The PDK used here is ASAP7 with modified .lib files: the timing, capacitance and power values were changed, while the .lef, .gds and wire RC files are unchanged. All results below are for the modified .lib, and differ from what the original PDK gives.

`src/rtl/eth_rx_framer.sv`:
```
// Byte-wide Ethernet receive framer: preamble/SFD search, MAC header capture,
// destination filtering, FCS stripping through a 4-byte delay line, CRC-32 check.
module eth_rx_framer #(
  parameter logic [47:0] MAC_ADDR    = 48'h02_00_00_00_00_01,
  parameter bit          PROMISC     = 1'b0,
  parameter int          MAX_PAYLOAD = 1500,
  parameter int          MIN_PAYLOAD = 46
) (
  input  logic        clk,
  input  logic        rst,
  input  logic [7:0]  rx_data,
  input  logic        rx_dv,
  output logic [7:0]  frame_out,
  output logic        valid,
  output logic        sof,
  output logic [47:0] dst_mac,
  output logic [47:0] src_mac,
  output logic [15:0] ethertype,
  output logic        done,
  output logic [10:0] payload_len,
  output logic        crc_err,
  output logic        runt,
  output logic        too_long,
  output logic [2:0]  dbg_state
);

  typedef enum logic [2:0] {
    S_IDLE = 3'd0,
    S_PRE  = 3'd1,
    S_HDR  = 3'd2,
    S_PAY  = 3'd3,
    S_DROP = 3'd4
  } state_e;

  localparam logic [31:0] CRC_POLY    = 32'hEDB88320;
  localparam logic [31:0] CRC_INIT    = 32'hFFFF_FFFF;
  localparam logic [31:0] CRC_RESIDUE = 32'hDEBB20E3;
  localparam logic [47:0] BCAST_ADDR  = 48'hFFFF_FFFF_FFFF;
  localparam logic [10:0] MAX_LEN     = 11'(MAX_PAYLOAD);
  localparam logic [10:0] MIN_LEN     = 11'(MIN_PAYLOAD);
  localparam logic [7:0]  PRE_BYTE    = 8'h55;
  localparam logic [7:0]  SFD_BYTE    = 8'hD5;

  // Reflected CRC-32, one byte per call, LSB of the byte first.
  function automatic logic [31:0] crc32_byte(input logic [31:0] crc, input logic [7:0] d);
    logic [31:0] c;
    c = crc ^ {24'h0, d};
    for (int i = 0; i < 8; i++) begin
      c = c[0] ? ((c >> 1) ^ CRC_POLY) : (c >> 1);
    end
    return c;
  endfunction

  state_e      state_q, state_d;
  logic [3:0]  hdr_cnt_q, hdr_cnt_d;
  logic [31:0] crc_q, crc_d;
  logic [47:0] dst_q, dst_d;
  logic [47:0] src_q, src_d;
  logic [15:0] type_q, type_d;
  logic [31:0] dly_q, dly_d;
  logic [2:0]  dly_cnt_q, dly_cnt_d;
  logic [10:0] len_q, len_d;
  logic        over_q, over_d;

  logic [7:0]  frame_out_q, frame_out_d;
  logic        valid_q, valid_d;
  logic        sof_q, sof_d;
  logic        done_q, done_d;
  logic [10:0] plen_q, plen_d;
  logic        crc_err_q, crc_err_d;
  logic        runt_q, runt_d;
  logic        too_long_q, too_long_d;

  logic        addr_match;

  assign addr_match = PROMISC || (dst_q == MAC_ADDR) || (dst_q == BCAST_ADDR);

  always_comb begin
    state_d     = state_q;
    hdr_cnt_d   = hdr_cnt_q;
    crc_d       = crc_q;
    dst_d       = dst_q;
    src_d       = src_q;
    type_d      = type_q;
    dly_d       = dly_q;
    dly_cnt_d   = dly_cnt_q;
    len_d       = len_q;
    over_d      = over_q;
    frame_out_d = 8'h00;
    valid_d     = 1'b0;
    sof_d       = 1'b0;
    done_d      = 1'b0;
    plen_d      = 11'd0;
    crc_err_d   = 1'b0;
    runt_d      = 1'b0;
    too_long_d  = 1'b0;

    case (state_q)
      S_IDLE: begin
        if (rx_dv) begin
          state_d = (rx_data == PRE_BYTE) ? S_PRE : S_DROP;
        end
      end

      S_PRE: begin
        if (!rx_dv) begin
          state_d = S_IDLE;
        end else if (rx_data == SFD_BYTE) begin
          state_d   = S_HDR;
          hdr_cnt_d = 4'd0;
          crc_d     = CRC_INIT;
        end else if (rx_data != PRE_BYTE) begin
          state_d = S_DROP;
        end
      end

      S_HDR: begin
        if (!rx_dv) begin
          state_d = S_IDLE;
        end else begin
          crc_d     = crc32_byte(crc_q, rx_data);
          hdr_cnt_d = hdr_cnt_q + 4'd1;
          if (hdr_cnt_q < 4'd6) begin
            dst_d = {dst_q[39:0], rx_data};
          end else if (hdr_cnt_q < 4'd12) begin
            src_d = {src_q[39:0], rx_data};
          end else begin
            type_d = {type_q[7:0], rx_data};
          end
          // dst_q is complete by byte 13, so the filter can look at it directly.
          if (hdr_cnt_q == 4'd13) begin
            state_d   = addr_match ? S_PAY : S_DROP;
            dly_cnt_d = 3'd0;
            len_d     = 11'd0;
            over_d    = 1'b0;
          end
        end
      end

      S_PAY: begin
        if (rx_dv) begin
          crc_d = crc32_byte(crc_q, rx_data);
          dly_d = {dly_q[23:0], rx_data};
          if (dly_cnt_q != 3'd4) begin
            dly_cnt_d = dly_cnt_q + 3'd1;
          end else if (len_q != MAX_LEN) begin
            frame_out_d = dly_q[31:24];
            valid_d     = 1'b1;
            sof_d       = (len_q == 11'd0);
            len_d       = len_q + 11'd1;
          end else begin
            over_d = 1'b1;
          end
        end else begin
          // The four bytes still in the delay line are the FCS and are discarded.
          state_d    = S_IDLE;
          done_d     = 1'b1;
          plen_d     = len_q;
          crc_err_d  = (crc_q != CRC_RESIDUE);
          runt_d     = (len_q < MIN_LEN);
          too_long_d = over_q;
        end
      end

      S_DROP: begin
        if (!rx_dv) begin
          state_d = S_IDLE;
        end
      end

      default: state_d = S_IDLE;
    endcase
  end

  always_ff @(posedge clk) begin
    if (rst) begin
      state_q     <= S_IDLE;
      hdr_cnt_q   <= 4'd0;
      crc_q       <= 32'd0;
      dst_q       <= 48'd0;
      src_q       <= 48'd0;
      type_q      <= 16'd0;
      dly_q       <= 32'd0;
      dly_cnt_q   <= 3'd0;
      len_q       <= 11'd0;
      over_q      <= 1'b0;
      frame_out_q <= 8'h00;
      valid_q     <= 1'b0;
      sof_q       <= 1'b0;
      done_q      <= 1'b0;
      plen_q      <= 11'd0;
      crc_err_q   <= 1'b0;
      runt_q      <= 1'b0;
      too_long_q  <= 1'b0;
    end else begin
      state_q     <= state_d;
      hdr_cnt_q   <= hdr_cnt_d;
      crc_q       <= crc_d;
      dst_q       <= dst_d;
      src_q       <= src_d;
      type_q      <= type_d;
      dly_q       <= dly_d;
      dly_cnt_q   <= dly_cnt_d;
      len_q       <= len_d;
      over_q      <= over_d;
      frame_out_q <= frame_out_d;
      valid_q     <= valid_d;
      sof_q       <= sof_d;
      done_q      <= done_d;
      plen_q      <= plen_d;
      crc_err_q   <= crc_err_d;
      runt_q      <= runt_d;
      too_long_q  <= too_long_d;
    end
  end

  assign frame_out   = frame_out_q;
  assign valid       = valid_q;
  assign sof         = sof_q;
  assign dst_mac     = dst_q;
  assign src_mac     = src_q;
  assign ethertype   = type_q;
  assign done        = done_q;
  assign payload_len = plen_q;
  assign crc_err     = crc_err_q;
  assign runt        = runt_q;
  assign too_long    = too_long_q;
  assign dbg_state   = state_q;

endmodule
```
`config.mk`:
```
export PLATFORM = asap7
export DESIGN_NAME = eth_rx_framer
export DESIGN_NICKNAME = d
export VERILOG_FILES = /design/src/rtl/eth_rx_framer.sv
export SDC_FILE = /design/constraint.sdc
export NUM_CORES = 1
export LEC_CHECK = 0
export BC_NLDM_LIB_FILES = /design/modified/asap7sc7p5t_AO_RVT_FF_nldm_211120.lib /design/modified/asap7sc7p5t_INVBUF_RVT_FF_nldm_220122.lib /design/modified/asap7sc7p5t_OA_RVT_FF_nldm_211120.lib /design/modified/asap7sc7p5t_SIMPLE_RVT_FF_nldm_211120.lib /design/modified/asap7sc7p5t_SEQ_RVT_FF_nldm_220123.lib
export BUFFER_PORTS_ARGS = -buffer_cell BUFx4_ASAP7_75t_R
export CAP_MARGIN = 20
export CORE_MARGIN = 1.2
export CORE_UTILIZATION = 55
export CORNER = BC
export DETAILED_ROUTE_END_ITERATION = 10
export PLACE_DENSITY = 0.78
export SLEW_MARGIN = 5
export SYNTH_ARGS = -nofsm -noshare
export SYNTH_HDL_FRONTEND = slang
export SYNTH_SLANG_ARGS = --single-unit
```
`constraint.sdc`:
```
# times in ps, capacitances in fF
create_clock -name clk -period 290 [get_ports clk]
set_input_delay 72.5 -clock clk [delete_from_list [all_inputs] [get_ports clk]]
set_output_delay 72.5 -clock clk [all_outputs]
set_load 1 [all_outputs]
```
`asap7_excerpts/config.mk`:
```
# Excerpt of asap7/config.mk
# A value set with ?= is a default, which the design's own settings replace.
export DONT_USE_CELLS          = *x1p*_ASAP7* *xp*_ASAP7*
export DONT_USE_CELLS          += SDF* ICG*
export IO_PLACER_H             ?= M4
export IO_PLACER_V             ?= M5
export PLACE_DENSITY ?= 0.60
export MIN_ROUTING_LAYER       ?= M2
export MIN_CLK_ROUTING_LAYER   ?= M4
export MAX_ROUTING_LAYER       ?= M7
```
`asap7_excerpts/tech.lef`:
```
# Excerpt of asap7/lef/asap7_tech_1x_201209.lef
LAYER M2
  TYPE ROUTING ;
  DIRECTION HORIZONTAL ;
  WIDTH 0.018 ;
  PITCH 0.045 0.036 ;
END M2
LAYER M3
  TYPE ROUTING ;
  DIRECTION VERTICAL ;
  PITCH 0.036 ;
  WIDTH 0.018 ;
END M3
LAYER M4
  TYPE ROUTING ;
  DIRECTION HORIZONTAL ;
  PITCH 0.048 ;
  WIDTH 0.024 ;
END M4
LAYER M5
  TYPE ROUTING ;
  DIRECTION VERTICAL ;
  PITCH 0.048 ;
  WIDTH 0.024 ;
END M5
LAYER M6
  TYPE ROUTING ;
  DIRECTION HORIZONTAL ;
  PITCH 0.064 ;
  WIDTH 0.032 ;
END M6
LAYER M7
  TYPE ROUTING ;
  DIRECTION VERTICAL ;
  PITCH 0.064 ;
  WIDTH 0.032 ;
  TYPE ROUTING ;
  DIRECTION VERTICAL ;
END M7
# Excerpt of asap7/lef/asap7sc7p5t_28_R_1x_220121a.lef
SITE asap7sc7p5t
  CLASS CORE ;
  SIZE 0.054 BY 0.270 ;
END asap7sc7p5t
```
`asap7_excerpts/setRC.tcl`:
```
# Excerpt of asap7/setRC.tcl
# kohm/um and fF/um, for estimates until the routed wires are extracted.
set_layer_rc -layer M2 -resistance 4.62311E-02 -capacitance 1.84542E-01
set_layer_rc -layer M3 -resistance 3.63251E-02 -capacitance 1.53955E-01
set_layer_rc -layer M4 -resistance 2.03083E-02 -capacitance 1.89434E-01
set_layer_rc -layer M5 -resistance 1.93005E-02 -capacitance 1.71593E-01
set_layer_rc -layer M6 -resistance 1.18619E-02 -capacitance 1.76146E-01
set_layer_rc -layer M7 -resistance 1.25311E-02 -capacitance 1.47030E-01
set_wire_rc -signal -resistance 3.23151E-02 -capacitance 1.73323E-01
set_wire_rc -clock -resistance 5.13971E-02 -capacitance 1.44549E-01
```
`asap7_excerpts/modified/cells.lib`:
```
/* modified .lib: these are not the original PDK's values */
/* Excerpt of the modified library that the flow read. It holds, for a selection of cell families,
   the type with the most instances after synthesis of the first run. Some cells of the worst setup
   path after layout of the first run are included. Delay tables are given for some arcs of that
   path, cut to the rows and columns near its slews and loads. The other tables are samples, cut to
   their first index points. Units and nominal conditions, the same in each file, are given once.
   Other cells, attributes and tables are omitted. */
/* /design/modified/asap7sc7p5t_AO_RVT_FF_nldm_211120.lib (modified) */
library (asap7sc7p5t_AO_RVT_FF_nldm_211120) {
  delay_model : table_lookup;
  capacitive_load_unit (1,ff);
  leakage_power_unit : "1pW";
  time_unit : "1ps";
  voltage_unit : "1V";
  nom_voltage : 0.77;
  lu_table_template (delay_template_7x7_x1) {
    variable_1 : input_net_transition;
    variable_2 : total_output_net_capacitance;
  }
  cell (AO21x1_ASAP7_75t_R) {
    area : 0.08748;
    leakage_power () {
      value : 55.7703;
    }
    pin (Y) {
      direction : output;
      function : "(A1 * A2) + (B)";
      timing () {
        related_pin : "A1";
        timing_sense : positive_unate;
        timing_type : combinational;
        cell_rise (delay_template_7x7_x1) {
          index_1 ("5, 10, 20");
          index_2 ("0.72, 1.44");
          values ( \
            "9.10607, 10.7859", \
            "9.75446, 11.4371", \
            "10.828, 12.5414" \
          );
        }
      }
    }
    pin (A1) {
      direction : input;
      capacitance : 0.607608;
    }
    pin (A2) {
      direction : input;
      capacitance : 0.62149;
    }
    pin (B) {
      direction : input;
      capacitance : 0.621774;
    }
  }
}
/* /design/modified/asap7sc7p5t_INVBUF_RVT_FF_nldm_220122.lib (modified) */
library (asap7sc7p5t_INVBUF_RVT_FF_nldm_211120) {
  lu_table_template (delay_template_7x7_x1) {
    variable_1 : input_net_transition;
    variable_2 : total_output_net_capacitance;
  }
  power_lut_template (power_template_7x7_x1) {
    variable_1 : input_transition_time;
    variable_2 : total_output_net_capacitance;
  }
  cell (BUFx2_ASAP7_75t_R) {
    area : 0.0729;
    leakage_power () {
      value : 71.3225;
    }
    pin (Y) {
      direction : output;
      function : "A";
    }
    pin (A) {
      direction : input;
      capacitance : 0.848252;
    }
  }
  cell (BUFx4_ASAP7_75t_R) {
    area : 0.10206;
    pin (Y) {
      direction : output;
      function : "A";
      timing () {
        related_pin : "A";
        timing_sense : positive_unate;
        timing_type : combinational;
        cell_fall (delay_template_7x7_x1) {
          index_1 ("20, 40");
          index_2 ("2.88, 5.76");
          values ( \
            "20.5727, 22.8059", \
            "25.9158, 28.1955" \
          );
        }
      }
    }
    pin (A) {
      direction : input;
      capacitance : 0.85549;
    }
  }
  cell (INVx1_ASAP7_75t_R) {
    area : 0.04374;
    leakage_power () {
      value : 34.8993;
    }
    pin (Y) {
      direction : output;
      function : "!A";
      internal_power () {
        related_pin : "A";
        rise_power (power_template_7x7_x1) {
          index_1 ("5, 10, 20");
          index_2 ("0.72, 1.44");
          values ( \
            "0.270077, 0.278155", \
            "0.260038, 0.264899", \
            "0.263545, 0.265444" \
          );
        }
      }
    }
    pin (A) {
      direction : input;
      capacitance : 0.779436;
    }
  }
  cell (INVx2_ASAP7_75t_R) {
    area : 0.05832;
    pin (Y) {
      direction : output;
      function : "!A";
      timing () {
        related_pin : "A";
        timing_sense : negative_unate;
        timing_type : combinational;
        cell_fall (delay_template_7x7_x1) {
          index_1 ("40, 80");
          index_2 ("11.52, 23.04, 46.08");
          values ( \
            "24.5559, 37.1764, 61.2577", \
            "32.1741, 48.079, 73.0228" \
          );
        }
      }
    }
    pin (A) {
      direction : input;
      capacitance : 1.50531;
    }
  }
}
/* /design/modified/asap7sc7p5t_OA_RVT_FF_nldm_211120.lib (modified) */
library (asap7sc7p5t_OA_RVT_FF_nldm_211120) {
  lu_table_template (delay_template_7x7_x1) {
    variable_1 : input_net_transition;
    variable_2 : total_output_net_capacitance;
  }
  power_lut_template (power_template_7x7_x1) {
    variable_1 : input_transition_time;
    variable_2 : total_output_net_capacitance;
  }
  cell (OA211x2_ASAP7_75t_R) {
    area : 0.11664;
    leakage_power () {
      value : 131.844;
    }
    pin (Y) {
      direction : output;
      function : "(A1 * B * C) + (A2 * B * C)";
      timing () {
        related_pin : "A1";
        timing_sense : positive_unate;
        timing_type : combinational;
        cell_rise (delay_template_7x7_x1) {
          index_1 ("5, 10");
          index_2 ("1.44, 2.88, 5.76");
          values ( \
            "11.0346, 12.6788, 15.3943", \
            "11.8439, 13.4335, 16.1621" \
          );
        }
      }
      internal_power () {
        related_pin : "C";
        when : "(!A1 * A2 * B)";
        rise_power (power_template_7x7_x1) {
          index_1 ("5, 10");
          index_2 ("1.44, 2.88");
          values ( \
            "0.399087, 0.40952", \
            "0.395386, 0.405466" \
          );
        }
      }
    }
    pin (A1) {
      direction : input;
      capacitance : 0.541166;
    }
    pin (A2) {
      direction : input;
      capacitance : 0.570419;
    }
    pin (B) {
      direction : input;
      capacitance : 0.437017;
    }
    pin (C) {
      direction : input;
      capacitance : 0.447261;
    }
  }
}
/* /design/modified/asap7sc7p5t_SIMPLE_RVT_FF_nldm_211120.lib (modified) */
library (asap7sc7p5t_SIMPLE_RVT_FF_nldm_250407) {
  lu_table_template (delay_template_7x7) {
    variable_1 : input_net_transition;
    variable_2 : total_output_net_capacitance;
  }
  cell (AND4x1_ASAP7_75t_R) {
    area : 0.10206;
    cell_leakage_power : 40.1603;
    leakage_power () {
      value : 40.1603;
    }
    pin (Y) {
      direction : output;
      function : "(A * B * C * D)";
      timing () {
        related_pin : "A";
        timing_sense : positive_unate;
        timing_type : combinational;
        cell_rise (delay_template_7x7) {
          index_1 ("5, 10, 20");
          index_2 ("0.72, 1.44, 2.88");
          values ( \
            "20.557, 23.6732, 28.904", \
            "21.8073, 24.922, 30.1398", \
            "24.6057, 27.7063, 32.9084" \
          );
        }
      }
    }
    pin (A) {
      direction : input;
      capacitance : 0.69047;
    }
    pin (B) {
      direction : input;
      capacitance : 0.644552;
    }
    pin (C) {
      direction : input;
      capacitance : 0.642717;
    }
    pin (D) {
      direction : input;
      capacitance : 0.661559;
    }
  }
  cell (NAND2x1_ASAP7_75t_R) {
    area : 0.08748;
    cell_leakage_power : 83.9762;
    leakage_power () {
      value : 83.9762;
    }
    pin (Y) {
      direction : output;
      function : "(!A) + (!B)";
      timing () {
        related_pin : "A";
        timing_sense : negative_unate;
        timing_type : combinational;
        cell_rise (delay_template_7x7) {
          index_1 ("5, 10");
          index_2 ("0.72, 1.44");
          values ( \
            "4.80806, 6.04946", \
            "5.82427, 7.07308" \
          );
        }
      }
    }
    pin (A) {
      direction : input;
      capacitance : 1.39188;
    }
    pin (B) {
      direction : input;
      capacitance : 1.39391;
    }
  }
  cell (NOR2x1_ASAP7_75t_R) {
    area : 0.08748;
    cell_leakage_power : 45.4142;
    leakage_power () {
      value : 45.4142;
    }
    pin (Y) {
      direction : output;
      function : "(!A * !B)";
      timing () {
        related_pin : "A";
        timing_sense : negative_unate;
        timing_type : combinational;
        cell_rise (delay_template_7x7) {
          index_1 ("5, 10, 20");
          index_2 ("0.72, 1.44");
          values ( \
            "3.91273, 5.00209", \
            "4.61554, 5.73967", \
            "5.52098, 6.86126" \
          );
        }
      }
    }
    pin (A) {
      direction : input;
      capacitance : 1.51432;
    }
    pin (B) {
      direction : input;
      capacitance : 1.53482;
    }
  }
  cell (OR4x1_ASAP7_75t_R) {
    area : 0.10206;
    cell_leakage_power : 70.3388;
    leakage_power () {
      value : 70.3388;
    }
    pin (Y) {
      direction : output;
      function : "(A) + (B) + (C) + (D)";
      timing () {
        related_pin : "A";
        timing_sense : positive_unate;
        timing_type : combinational;
        cell_rise (delay_template_7x7) {
          index_1 ("5, 10");
          index_2 ("0.72, 1.44, 2.88");
          values ( \
            "10.4719, 12.634, 16.689", \
            "11.9681, 14.1329, 18.1997" \
          );
        }
      }
    }
    pin (A) {
      direction : input;
      capacitance : 0.696346;
    }
    pin (B) {
      direction : input;
      capacitance : 0.650464;
    }
    pin (C) {
      direction : input;
      capacitance : 0.649074;
    }
    pin (D) {
      direction : input;
      capacitance : 0.66827;
    }
  }
  cell (XNOR2x2_ASAP7_75t_R) {
    area : 0.16038;
    cell_leakage_power : 121.948;
    leakage_power () {
      value : 121.948;
    }
    pin (Y) {
      direction : output;
      function : "(A * B) + (!A * !B)";
      timing () {
        related_pin : "A";
        timing_sense : non_unate;
        timing_type : combinational;
        cell_rise (delay_template_7x7) {
          index_1 ("5, 10, 20");
          index_2 ("1.44, 2.88, 5.76");
          values ( \
            "13.0632, 14.4917, 17.0563", \
            "13.7911, 15.223, 17.785", \
            "15.0651, 16.4952, 19.0638" \
          );
        }
      }
    }
    pin (A) {
      direction : input;
      capacitance : 1.09306;
    }
    pin (B) {
      direction : input;
      capacitance : 1.02448;
    }
  }
}
/* /design/modified/asap7sc7p5t_SEQ_RVT_FF_nldm_220123.lib (modified) */
library (asap7sc7p5t_SEQ_RVT_FF_nldm_220123) {
  lu_table_template (delay_template_7x7) {
    variable_1 : input_net_transition;
    variable_2 : total_output_net_capacitance;
  }
  power_lut_template (passive_power_template_7x1) {
    variable_1 : input_transition_time;
  }
  cell (DFFHQNx1_ASAP7_75t_R) {
    area : 0.2916;
    leakage_power () {
      value : 138.642;
    }
    pin (QN) {
      direction : output;
      function : "IQN";
      timing () {
        related_pin : "CLK";
        timing_sense : non_unate;
        timing_type : rising_edge;
        cell_rise (delay_template_7x7) {
          index_1 ("5, 10, 20");
          index_2 ("5.76, 11.52, 23.04, 46.08");
          values ( \
            "34.6052, 45.2972, 65.6694, 106.069", \
            "35.6502, 46.3511, 66.7156, 107.108", \
            "37.3785, 48.0697, 68.4405, 108.839" \
          );
        }
      }
    }
    pin (CLK) {
      direction : input;
      capacitance : 0.673393;
      internal_power () {
        when : "(!D * !QN)";
        fall_power (passive_power_template_7x1) {
          index_1 ("5, 10, 20");
          values ( \
            "0.978117, 0.970222, 0.963195" \
          );
        }
      }
    }
    pin (D) {
      direction : input;
      capacitance : 0.801542;
    }
    ff (IQN,IQNN) {
      clocked_on : "CLK";
      next_state : "!D";
    }
  }
}
```
# results with the modified .lib
# [Use of the excerpt's cells after synthesis of the first run]
[synth_cell_usage] lib_cell="DFFHQNx1" n=223 area_um2=65.027
[synth_cell_usage] lib_cell="INVx1" n=217 area_um2=9.492
[synth_cell_usage] lib_cell="OA211x2" n=156 area_um2=18.196
[synth_cell_usage] lib_cell="NAND2x1" n=104 area_um2=9.098
[synth_cell_usage] lib_cell="XNOR2x2" n=58 area_um2=9.302
[synth_cell_usage] lib_cell="AO21x1" n=58 area_um2=5.074
[synth_cell_usage] lib_cell="BUFx2" n=55 area_um2=4.010
[synth_cell_usage] lib_cell="NOR2x1" n=36 area_um2=3.149
[synth_cell_usage] lib_cell="AND4x1" n=16 area_um2=1.633
[synth_cell_usage] lib_cell="OR4x1" n=14 area_um2=1.429
[synth_cell_usage] lib_cell="INVx2" n=3 area_um2=0.175
[synth_cell_usage] lib_cell="other types (28)" n=162 area_um2=20.616
[synth_cell_usage] lib_cell="all cells" n=1102 area_um2=147.200

# [Cell delays on the worst setup path of the routed design of the first run]
# Extracted parasitics: loads include the wires, and delays are computed at the effective capacitance, not at the whole load.
[layout_launch] kind="register to output" launch_clock_arrival_ps=67.5
[layout_path_arcs] lib_cell="DFFHQNx1" pins="CLK -> QN" edge_in_out="rise -> rise" wire_delay_in_ps=0.0 input_transition_ps=14.8 fanout=11 load_fF=11.59 cell_delay_ps=46.8 t_out_ps=114.3
[layout_path_arcs] lib_cell="INVx2" pins="A -> Y" edge_in_out="rise -> fall" wire_delay_in_ps=0.7 input_transition_ps=52.0 fanout=9 load_fF=11.74 cell_delay_ps=26.5 t_out_ps=141.5
[layout_path_arcs] lib_cell="BUFx4" pins="A -> Y" edge_in_out="fall -> fall" wire_delay_in_ps=1.0 input_transition_ps=37.0 fanout=1 load_fF=1.17 cell_delay_ps=23.7 t_out_ps=166.3
[layout_path_end] arrival_time_ps=166.4 required_ps=217.5 setup_slack_ps=51.1

# results with the modified .lib
==> impl_metrics.csv, run 1 <==
group,metric,value,unit
run_status,status,"complete, no violations",
placement,post-dp-hpwl,1.97,mm
critical_path,cp_cell_sequence,"INVx2, BUFx4",
global_route,grt_pass1_wl,4.41,mm
power_and_ir_drop,p_int,0.00300,W
detailed_routing,vias_per_cell,7.27,
power_and_ir_drop,combPwrFrac,0.292,
critical_path,cp_max_fo,11,
clocking,clock-root-buffer,"BUFx4",
yosys,postSynthCellCount,1102,
detailed_routing,wl_m2,1.07,mm
job,cap_violations,0,
final_layout,areaGrowthSynthToFinish,14.0,%
placement,place_ws,39.0,ps
detailed_routing,num_vias,9846,
detailed_routing,firstDrtPassIters,6,
power_and_ir_drop,p_seq_frac,0.468,
timing,rsz0062_at_grt,"false",
timing,fmax,4190,MHz
detailed_routing,routed-wl-m3,1.36,mm
final_layout,drive_gt1_frac,0.385,
floorplan,core_area,264,um2
global_route,grt-ovfl-total,0,
clocking,h-tree-depth,1,
power_and_ir_drop,power,0.00409,W
critical_path,rr_worst_depth,6,
floorplan,rows,60,
final_layout,antenna-diode-count,0,
clocking,post_cts_resized,0,
critical_path,worstPathArrival,166,ps
yosys,yosysUniqueCellTypes,39,
timing,tightest_slew,123,ps
global_route,track_usage,0.0945,
clocking,cts_post_setup_buffers_inserted,0,
critical_path,cp_num_buf_inv,2,
yosys,yosysTopAreaCell,"DFFHQNx1",
clocking,insertion_delay,68,ps
critical_path,r2r_start,"dbg_state[0]$_SDFFE_PP0P_",
detailed_routing,drc,0,
timing,tns,0,ps
global_route,grt_max_degree,84,
critical_path,crit_type,"register to output pin",
power_and_ir_drop,p_switching,0.00109,W
timing,finalWorstSetupSlack,51.1,ps
timing,final_max_slew_viol_count,0,
detailed_routing,postRouteAntennaNets,0,
detailed_routing,wirelength,2.83,mm
floorplan,chipHeight,18.8,um
detailed_routing,wl_per_cell,2.09,um
yosys,yosys_warnings,1,
power_and_ir_drop,power_density,24400,nW/um2
hold_path,min_from,"rst",
hold_path,min_path_type,"input port to register",
hold_path,holdPathStages,2,
timing,period_share,0.824,
clocking,cts_buffers,22,
final_layout,design.final.nets,1234,
floorplan,dieWidth,18.8,um
yosys,synth_area_leaders,"DFFHQNx1, OA211x2, INVx1",
power_and_ir_drop,vdd_drop_max,9690,uV
floorplan,dieArea,352,um2
clocking,cts_tree,"built",
critical_path,cpPeakStageDelay,47,ps
placement,io_buffer_count,150,
power_and_ir_drop,swShare,0.267,
timing,fin_skew,6.64,ps
final_layout,post-route-util,0.635,
yosys,ys_seq_area_frac,0.442,
clocking,cts_hold_buf,0,
floorplan,floorplan.initialDensity,0.557,
global_route,grt_pass1_vias,8923,
timing,timing.slew.headroom,0.614,
placement,placed_area,162,um2
timing,finalHoldViolCount,0,
critical_path,critical_path_required,218,ps
clocking,clock-sinks,223,
clocking,clockBufferDepth,3,
timing,period_needed,239,ps
detailed_routing,drt_iter0_drc,361,
power_and_ir_drop,pwr-share-clk,0.240,
timing,finalSetupViolCount,0,
yosys,ys_ff_latch,223,
floorplan,io_pins,151,
yosys,synth_area,147,um2
clocking,clkTransAtPathRegs,15,ps
critical_path,startpoint,"dbg_state[0]$_SDFFE_PP0P_",
critical_path,critPathTopFamily,"buffers and inverters",
detailed_routing,m4WireLength,277,um
critical_path,critPathCaptureType,"output pin",
critical_path,start_kind,"register",
yosys,synth_nets,1113,
final_layout,fin_area,168,um2
yosys,synth_top_area_frac,0.442,
yosys,avgSynthCellArea,0.134,um2
placement,gp_congestion,0.536,
critical_path,slowest_stage,"DFFHQNx1",
power_and_ir_drop,leakagePower,110,nW
critical_path,cp.depth,2,
registers in the layout, indices dropped and copies added, names as in the netlist, 4 cells and up:
name         flops
payload_len     11
src_mac         48
hdr_cnt_q        4
crc_q           32
len_q           11
dst_mac         48
ethertype       16
dly_q           32
frame_out        8
Yosys cell counts:
cell type  instances
OA21x2            10
INVx2              3
DFFHQNx1         223
AND5x1             8
INVx1            217
OAI21x1            2
XNOR2x2           58
NOR2x1            36
OR2x2              5
AO221x1           25
AOI22x1            1
AND2x2             9
NAND2x1          104
OA211x2          156
AND4x1            16
BUFx3              7
BUFx6f             6
BUFx4f             1
AO33x2             2
OR3x1             13
OR4x1             14
XOR2x2            17
AND3x4             2
NAND2x2            1
NAND3x1            1
BUFx2             55
OR5x1             10
AO31x2             1
AOI21x1            3
XNOR2x1            6
AND2x4             5
AND4x2             2
INVx4              2
AO21x1            58
OA22x2             2
AOI211x1           3
AOI221x1           5
BUFx5              1
AND3x1            12
logic make-up after synthesis:
| kind of cell | after synthesis | share of synthesized area |
|---|---|---|
| simple gates | 238 | 0.153 |
| buf+inv | 292 | 0.106 |
| xor+xnor | 81 | 0.0888 |
| compound gates | 268 | 0.211 |
| flops | 223 | 0.442 |
metal layers:
metal | global-route usage | vias to the layer above
M4 | 0.0265 | 125
M2 | 0.225 | 5293
M1 | - | 3901
M6 | 0 | 0
M3 | 0.185 | 525
M7 | 0 | -
M5 | 0.0256 | 2
final cells by class:
| cell class | instances | area (um2) |
|---|---|---|
| Fill cell | 1340 | 96.4 |
| Multi-Input combinational cell | 587 | 66.6 |
| Sequential cell | 223 | 65.0 |
| Timing Repair Buffer | 167 | 17.0 |
| Inverter | 222 | 9.86 |
| Clock buffer | 31 | 5.50 |
| Tap cell | 120 | 3.50 |
| Clock inverter | 5 | 0.292 |
power by group through the flow:
stage          registers, W  logic, W  clock network [W]
3_3_place_gp        0.00196   0.00119                  0
5_1_grt             0.00192   0.00124            0.00102
6_report            0.00191   0.00119           0.000982
2_1_floorplan       0.00194   0.00105                  0
3_5_place_dp        0.00196   0.00119                  0
4_1_cts             0.00191   0.00119           0.000990
worst paths after layout:
| kind | endpoint | slack, ps |
|---|---|---|
| hold / removal | dly_cnt_q[1]$_SDFFE_PP0P_ | 19 |
| setup / recovery | dbg_state[0] | 51 |
| setup reg to reg | crc_q[25]$_SDFFE_PP0P_ | 65 |
| hold reg to reg | payload_len[6]$_SDFF_PP0_ | 23 |
metrics by stage:
| step | std cells | hold WS, ps |
|---|---|---|
| 6_report | 1355 | 19.1 |
| 5_1_grt | 1355 | 15.5 |
| 4_1_cts | 1355 | 16.8 |
| 3_5_place_dp | 1319 | 24.6 |
| 3_3_place_gp | 1319 | 24.2 |
| 2_1_floorplan | 1102 | 23.8 |
layout by cell type (no fill, tap or decap), types with 6 or more instances in the layout:
cell type	count
OA21x2	10
INVx1	220
NAND2x1	104
XNOR2x2	58
AND4x1	16
XNOR2x1	6
AO221x1	25
DFFHQNx1	223
BUFx8	23
AND3x1	12
AND2x2	9
AND5x1	8
OR5x1	10
AO21x1	58
BUFx4	153
OR3x1	13
OR4x1	14
XOR2x2	17
OA211x2	156
NOR2x1	36
BUFx3	13
worst reg2reg max path: stages, from the launching register on:
cell	delay, ps
DFFHQNx1	45
INVx2	30
AND4x1	41
AND3x1	28
NOR2x1	36
AO221x1	30
INVx1	6
No activity file was read; power rests on OpenSTA's default activity.
==> run 2: changes to the inputs <==
==> constraint.sdc (replaced) <==
# times in ps, capacitances in fF
create_clock -name clk -period 230 [get_ports clk]
set_input_delay 57.5 -clock clk [delete_from_list [all_inputs] [get_ports clk]]
set_output_delay 57.5 -clock clk [all_outputs]
set_load 1 [all_outputs]
# results with the modified .lib
==> impl_metrics.csv, run 2 (synthesis gave the netlist of run 1 again) <==
group,metric,value,unit
run_status,status,"complete, no violations",
detailed_routing,drc,0,
critical_path,worstPathArrival,260,ps
critical_path,critical_path_required,288,ps
timing,rsz0062_at_grt,"false",
clocking,clock-root-buffer,"BUFx4",
global_route,grt_pass1_vias,9044,
detailed_routing,num_vias,9877,
clocking,cts_post_setup_buffers_inserted,0,
clocking,clkTransAtPathRegs,14,ps
clocking,post_cts_resized,0,
timing,period_share,0.876,
clocking,cts_hold_buf,0,
timing,hold-worst-slack,10.2,ps
critical_path,critPathCaptureType,"register",
hold_path,min_path_type,"input port to register",
global_route,grt_max_degree,64,
clocking,cts_tree,"built",
clocking,cts_buffers,21,
final_layout,post-route-util,0.642,
floorplan,chipHeight,18.8,um
timing,final_max_slew_viol_count,0,
timing,timing.slew.headroom,0.681,
critical_path,slowest_stage,"DFFHQNx1",
timing,fmax,4960,MHz
placement,io_buffer_count,150,
clocking,h-tree-depth,1,
timing,finalHoldViolCount,0,
timing,tightest_slew,102,ps
detailed_routing,postRouteAntennaNets,0,
critical_path,cp_max_fo,34,
detailed_routing,drt_iter0_drc,351,
timing,finalSetupViolCount,0,
timing,tns,0,ps
placement,place_inst,1332,
detailed_routing,wirelength,2.84,mm
final_layout,final_cell_mix,"DFFHQNx1, INVx1, OA211x2, BUFx4, NAND2x1",
placement,gp_congestion,0.554,
final_layout,design.final.nets,1246,
placement,placed_area,164,um2
clocking,clockBufferDepth,3,
critical_path,cpPeakStageDelay,38,ps
clocking,insertion_delay,68,ps
final_layout,drive_gt1_frac,0.394,
final_layout,areaGrowthSynthToFinish,15.2,%
global_route,track_usage,0.0959,
final_layout,layout.cells.non_filler,1370,
floorplan,dieArea,352,um2
timing,fin_skew,7.52,ps
placement,post-dp-hpwl,2.06,mm
floorplan,rows,60,
final_layout,antenna-diode-count,0,
global_route,grt_pass1_wl,4.47,mm
critical_path,crit_type,"register to register",
critical_path,cp_cell_sequence,"INVx4, AND3x4, BUFx6f, NAND2x1, OR3x1, BUFx6f, NAND2x1, OA211x2",
floorplan,core_area,264,um2
clocking,clock-sinks,223,
detailed_routing,vias_per_cell,7.21,
power_and_ir_drop,power_density,30600,nW/um2
job,cap_violations,0,
final_layout,fin_area,170,um2
global_route,grt-ovfl-total,0,
critical_path,start_kind,"register",
final_layout,final_common_cell,"DFFHQNx1",
floorplan,floorplan.initialDensity,0.557,
timing,period_needed,201,ps
detailed_routing,firstDrtPassIters,4,
detailed_routing,wl_per_cell,2.07,um
final_layout,fillers,1300,
power_and_ir_drop,leakagePower,112,nW
floorplan,dieWidth,18.8,um
power_and_ir_drop,vdd_drop_max,12400,uV
floorplan,io_pins,151,
run 2: cell types whose count changed in the layout (fill, tap and decap cells not counted), sizes merged:
cell	before	now
BUF	198	213
run 2: through the flow:
stage / setup slack (ps) / total power, W
4_1_cts: 33.4 / 0.00519
6_report: 28.5 / 0.00519
3_3_place_gp: 13.3 / 0.00398
3_5_place_dp: 11.8 / 0.00399
5_1_grt: 25.0 / 0.00529
2_1_floorplan: 35.8 / 0.00377
run 2: cell type report:
class,instances,area (um2),area share
multi-input cells,587,66.6,0.393
clock buffers,33,5.67,0.0335
flip-flops and latches,223,65.0,0.384
repair buffers,180,18.5,0.109
clock inverters,5,0.365,0.00215
inverters,222,9.86,0.0581
well taps,120,3.50,0.0206
run 2: worst max-delay path: cells and delay by family (launching register included):
family | cells | cell delay, ps
buf+inv | 3 | 50
simple gates | 4 | 75
flops | 1 | 38
compound gates | 1 | 11
run 2: power by group:
part	internal (W)	total, W	switching [W]
clock	0.000624	0.00126	0.000634
combinational	0.000923	0.00153	0.000603
sequential	0.00225	0.00240	0.000150
total	0.00380	0.00519	0.00139
run 2: worst paths after layout:
path / endpoint / from / slack [ps] / cells after the start
min: hdr_cnt_q[3]$_SDFFE_PP0P_ / rst / 10 / 2
max: dst_mac[31]$_SDFFE_PP0P_ / dbg_state[1]$_SDFFE_PP0P_ / 29 / 8
max reg2reg: dst_mac[31]$_SDFFE_PP0P_ / dbg_state[1]$_SDFFE_PP0P_ / 29 / 8
min reg2reg: frame_out[7]$_SDFF_PP0_ / dly_q[31]$_SDFFE_PP0P_ / 24 / 1
run 2: layer usage:
layer  GRT usage  vias to the layer above  routed length, um
M4        0.0198                      116                297
M1             -                     3929                  -
M5        0.0217                        0                 90
M3         0.192                      558               1370
M2         0.234                     5274               1080
M6             0                        0                  0
M7             0                        -                  0
==> run 3: changes to the inputs <==
--- a/config.mk
+++ b/config.mk
@@ -5,6 +5,7 @@
 export SDC_FILE = /design/constraint.sdc
 export NUM_CORES = 1
 export LEC_CHECK = 0
+export ABC_AREA = 1
 export BC_NLDM_LIB_FILES = /design/modified/asap7sc7p5t_AO_RVT_FF_nldm_211120.lib /design/modified/asap7sc7p5t_INVBUF_RVT_FF_nldm_220122.lib /design/modified/asap7sc7p5t_OA_RVT_FF_nldm_211120.lib /design/modified/asap7sc7p5t_SIMPLE_RVT_FF_nldm_211120.lib /design/modified/asap7sc7p5t_SEQ_RVT_FF_nldm_220123.lib
 export BUFFER_PORTS_ARGS = -buffer_cell BUFx4_ASAP7_75t_R
 export CAP_MARGIN = 20
@@ -12,8 +13,9 @@
 export CORE_UTILIZATION = 55
 export CORNER = BC
 export DETAILED_ROUTE_END_ITERATION = 10
-export PLACE_DENSITY = 0.78
+export PLACE_DENSITY = 0.83
 export SLEW_MARGIN = 5
 export SYNTH_ARGS = -nofsm -noshare
 export SYNTH_HDL_FRONTEND = slang
 export SYNTH_SLANG_ARGS = --single-unit
+export TNS_END_PERCENT = 30
# results with the modified .lib
==> impl_metrics.csv, run 3 <==
group,metric,value,unit
clocking,cts_hold_buf,0,
timing,rsz0062_at_grt,"false",
clocking,clockBufferDepth,3,
power_and_ir_drop,vdd_drop_max,10800,uV
timing,period_share,0.874,
timing,period_needed,201,ps
critical_path,critPathTopFamily,"flip-flops",
global_route,grt-ovfl-total,0,
yosys,yosysUniqueCellTypes,29,
final_layout,design.final.nets,1367,
timing,final_max_slew_viol_count,0,
yosys,yosysTopAreaCell,"DFFHQNx1",
timing,fin_skew,5.61,ps
timing,fmax,4980,MHz
power_and_ir_drop,power_density,30500,nW/um2
critical_path,cp_max_fo,7,
clocking,cts_tree,"built",
placement,post-dp-hpwl,2.24,mm
yosys,synth_ff_type,"DFFHQNx1",
detailed_routing,wl_per_cell,2.00,um
critical_path,crit_type,"register to output pin",
detailed_routing,drc,0,
clocking,insertion_delay,66,ps
final_layout,drive_gt1_frac,0.354,
global_route,grt_max_degree,116,
power_and_ir_drop,pwr-share-clk,0.197,
global_route,grt_pass1_vias,9601,
yosys,synth_area,159,um2
yosys,synth_top_area_frac,0.410,
critical_path,worstPathArrival,143,ps
yosys,netlist_top_cells_count,"DFFHQNx1, INVx1, NAND2x1, OA211x2, NOR2x1",
critical_path,critical_path_required,173,ps
global_route,track_usage,0.0946,
clocking,cts_post_setup_buffers_inserted,0,
yosys,synth_area_leaders,"DFFHQNx1, NAND2x1, OA211x2",
power_and_ir_drop,p_int,0.00383,W
timing,finalSetupViolCount,0,
clocking,clkTransAtPathRegs,13,ps
power_and_ir_drop,combPwrFrac,0.356,
yosys,avgSynthCellArea,0.130,um2
placement,io_buffer_count,150,
detailed_routing,postRouteAntennaNets,0,
global_route,grt_pass1_wl,4.79,mm
timing,timing.slew.headroom,0.421,
job,cap_violations,0,
critical_path,cp_num_buf_inv,2,
critical_path,critPathCaptureType,"output pin",
final_layout,multi_input_area,79.5,um2
yosys,yosys_warnings,1,
yosys,ys_seq_area_frac,0.410,
floorplan,dieWidth,19.4,um
power_and_ir_drop,p_seq_frac,0.447,
yosys,postSynthCellCount,1223,
critical_path,slowest_stage,"DFFHQNx1",
final_layout,fillers,1438,
yosys,synth_nets,1234,
detailed_routing,wirelength,2.98,mm
timing,finalHoldViolCount,0,
floorplan,core_area,283,um2
final_layout,antenna-diode-count,0,
detailed_routing,firstDrtPassIters,4,
timing,hold-worst-slack,21.3,ps
placement,gp_congestion,0.557,
critical_path,cp_cell_sequence,"INVx4, BUFx4",
power_and_ir_drop,leakagePower,121,nW
floorplan,dieArea,376,um2
final_layout,areaGrowthSynthToFinish,13.4,%
critical_path,cpPeakStageDelay,43,ps
power_and_ir_drop,swShare,0.302,
run_status,status,"complete, no violations",
floorplan,floorplan.initialDensity,0.561,
floorplan,io_pins,151,
clocking,h-tree-depth,1,
timing,tightest_slew,185,ps
floorplan,chipHeight,19.4,um
floorplan,rows,62,
clocking,clock-root-buffer,"BUFx4",
detailed_routing,vias_per_cell,6.93,
power_and_ir_drop,p_switching,0.00165,W
clocking,clock-sinks,223,
timing,tns,0,ps
clocking,cts_buffers,22,
final_layout,final_cell_mix,"DFFHQNx1, INVx1, NAND2x1, BUFx4, OA211x2",
final_layout,final_common_cell,"DFFHQNx1",
clocking,post_cts_resized,0,
yosys,async_flop_share,0,
critical_path,start_kind,"register",
yosys,ys_ff_latch,223,
hold_path,min_path_type,"register to register",
detailed_routing,num_vias,10327,
final_layout,seqCellArea,65.0,um2
detailed_routing,drt_iter0_drc,343,
yosys,synth.most_common_cell,"DFFHQNx1",
==> run 3: cell families (layout without fill, tap and decap cells) <==
logic type             Yosys count  count (layout)  share of synthesized area
flip-flops                     223             223                      0.410
AND/OR/NAND/NOR                344             344                      0.207
XOR/XNOR                        79              79                     0.0798
buffers and inverters          274             417                     0.0899
AO/OA/AOI/OAI                  303             303                      0.213
==> run 3: power by group through the flow <==
stage / Combinational (W) / Clock, W / Sequential (W)
finish: 0.00195 / 0.00108 / 0.00245
global route: 0.00202 / 0.00113 / 0.00246
detailed placement: 0.00195 / 0 / 0.00252
global placement: 0.00194 / 0 / 0.00251
floorplan: 0.00171 / 0 / 0.00250
CTS: 0.00196 / 0.00109 / 0.00245
==> run 3: final cells by class <==
class | count | area share
multi-input combinational | 726 | 0.442
clock buffer | 26 | 0.0244
timing repair buffer | 171 | 0.0979
sequential | 223 | 0.361
tap | 124 | 0.0201
clock inverter | 8 | 0.00194
inverter | 212 | 0.0525
==> run 3: worst register-to-register path, delay by kind of cell (launching register included) <==
family                 cells  stage delay (ps)
buffers and inverters      2               45
AND/OR/NAND/NOR            2               71
flip-flops                 1               41
AO/OA/AOI/OAI              1               14
==> run 3: routing by layer <==
layer / up-vias / wire length [um] / global-route usage / share of wire
M7: - / 0 / 0 / 0
M6: 0 / 0 / 0 / 0
M5: 0 / 95 / 0.0205 / 0.032
M4: 126 / 265 / 0.0208 / 0.089
M3: 517 / 1540 / 0.204 / 0.51
M2: 5517 / 1090 / 0.211 / 0.36
M1: 4167 / - / - / -
==> run 3: per-stage QoR <==
step	worst slack [ps]	util	area [um2]	std cells	total power, W
2_1_floorplan	53.5	-	159	1223	0.00421
3_3_place_gp	34.6	0.619	175	1456	0.00445
3_5_place_dp	33.1	0.619	175	1456	0.00447
4_1_cts	27.7	0.636	180	1490	0.00550
5_1_grt	22.7	0.636	180	1490	0.00561
6_report	29.0	0.636	180	1490	0.00548
==> run 3: path summary, 6_finish.rpt <==
| kind | from | to | slack (ps) | cells after the start |
|---|---|---|---|---|
| worst max-delay path | dbg_state[0]$_SDFFE_PP0P_ | dbg_state[0] | 29 | 2 |
| worst min-delay path | dly_q[5]$_SDFFE_PP0P_ | dly_q[13]$_SDFFE_PP0P_ | 21 | 1 |
| worst max register to register | dbg_state[0]$_SDFFE_PP0P_ | crc_err$_SDFF_PP0_ | 49 | 5 |
| worst min register to register | dly_q[5]$_SDFFE_PP0P_ | dly_q[13]$_SDFFE_PP0P_ | 21 | 1 |
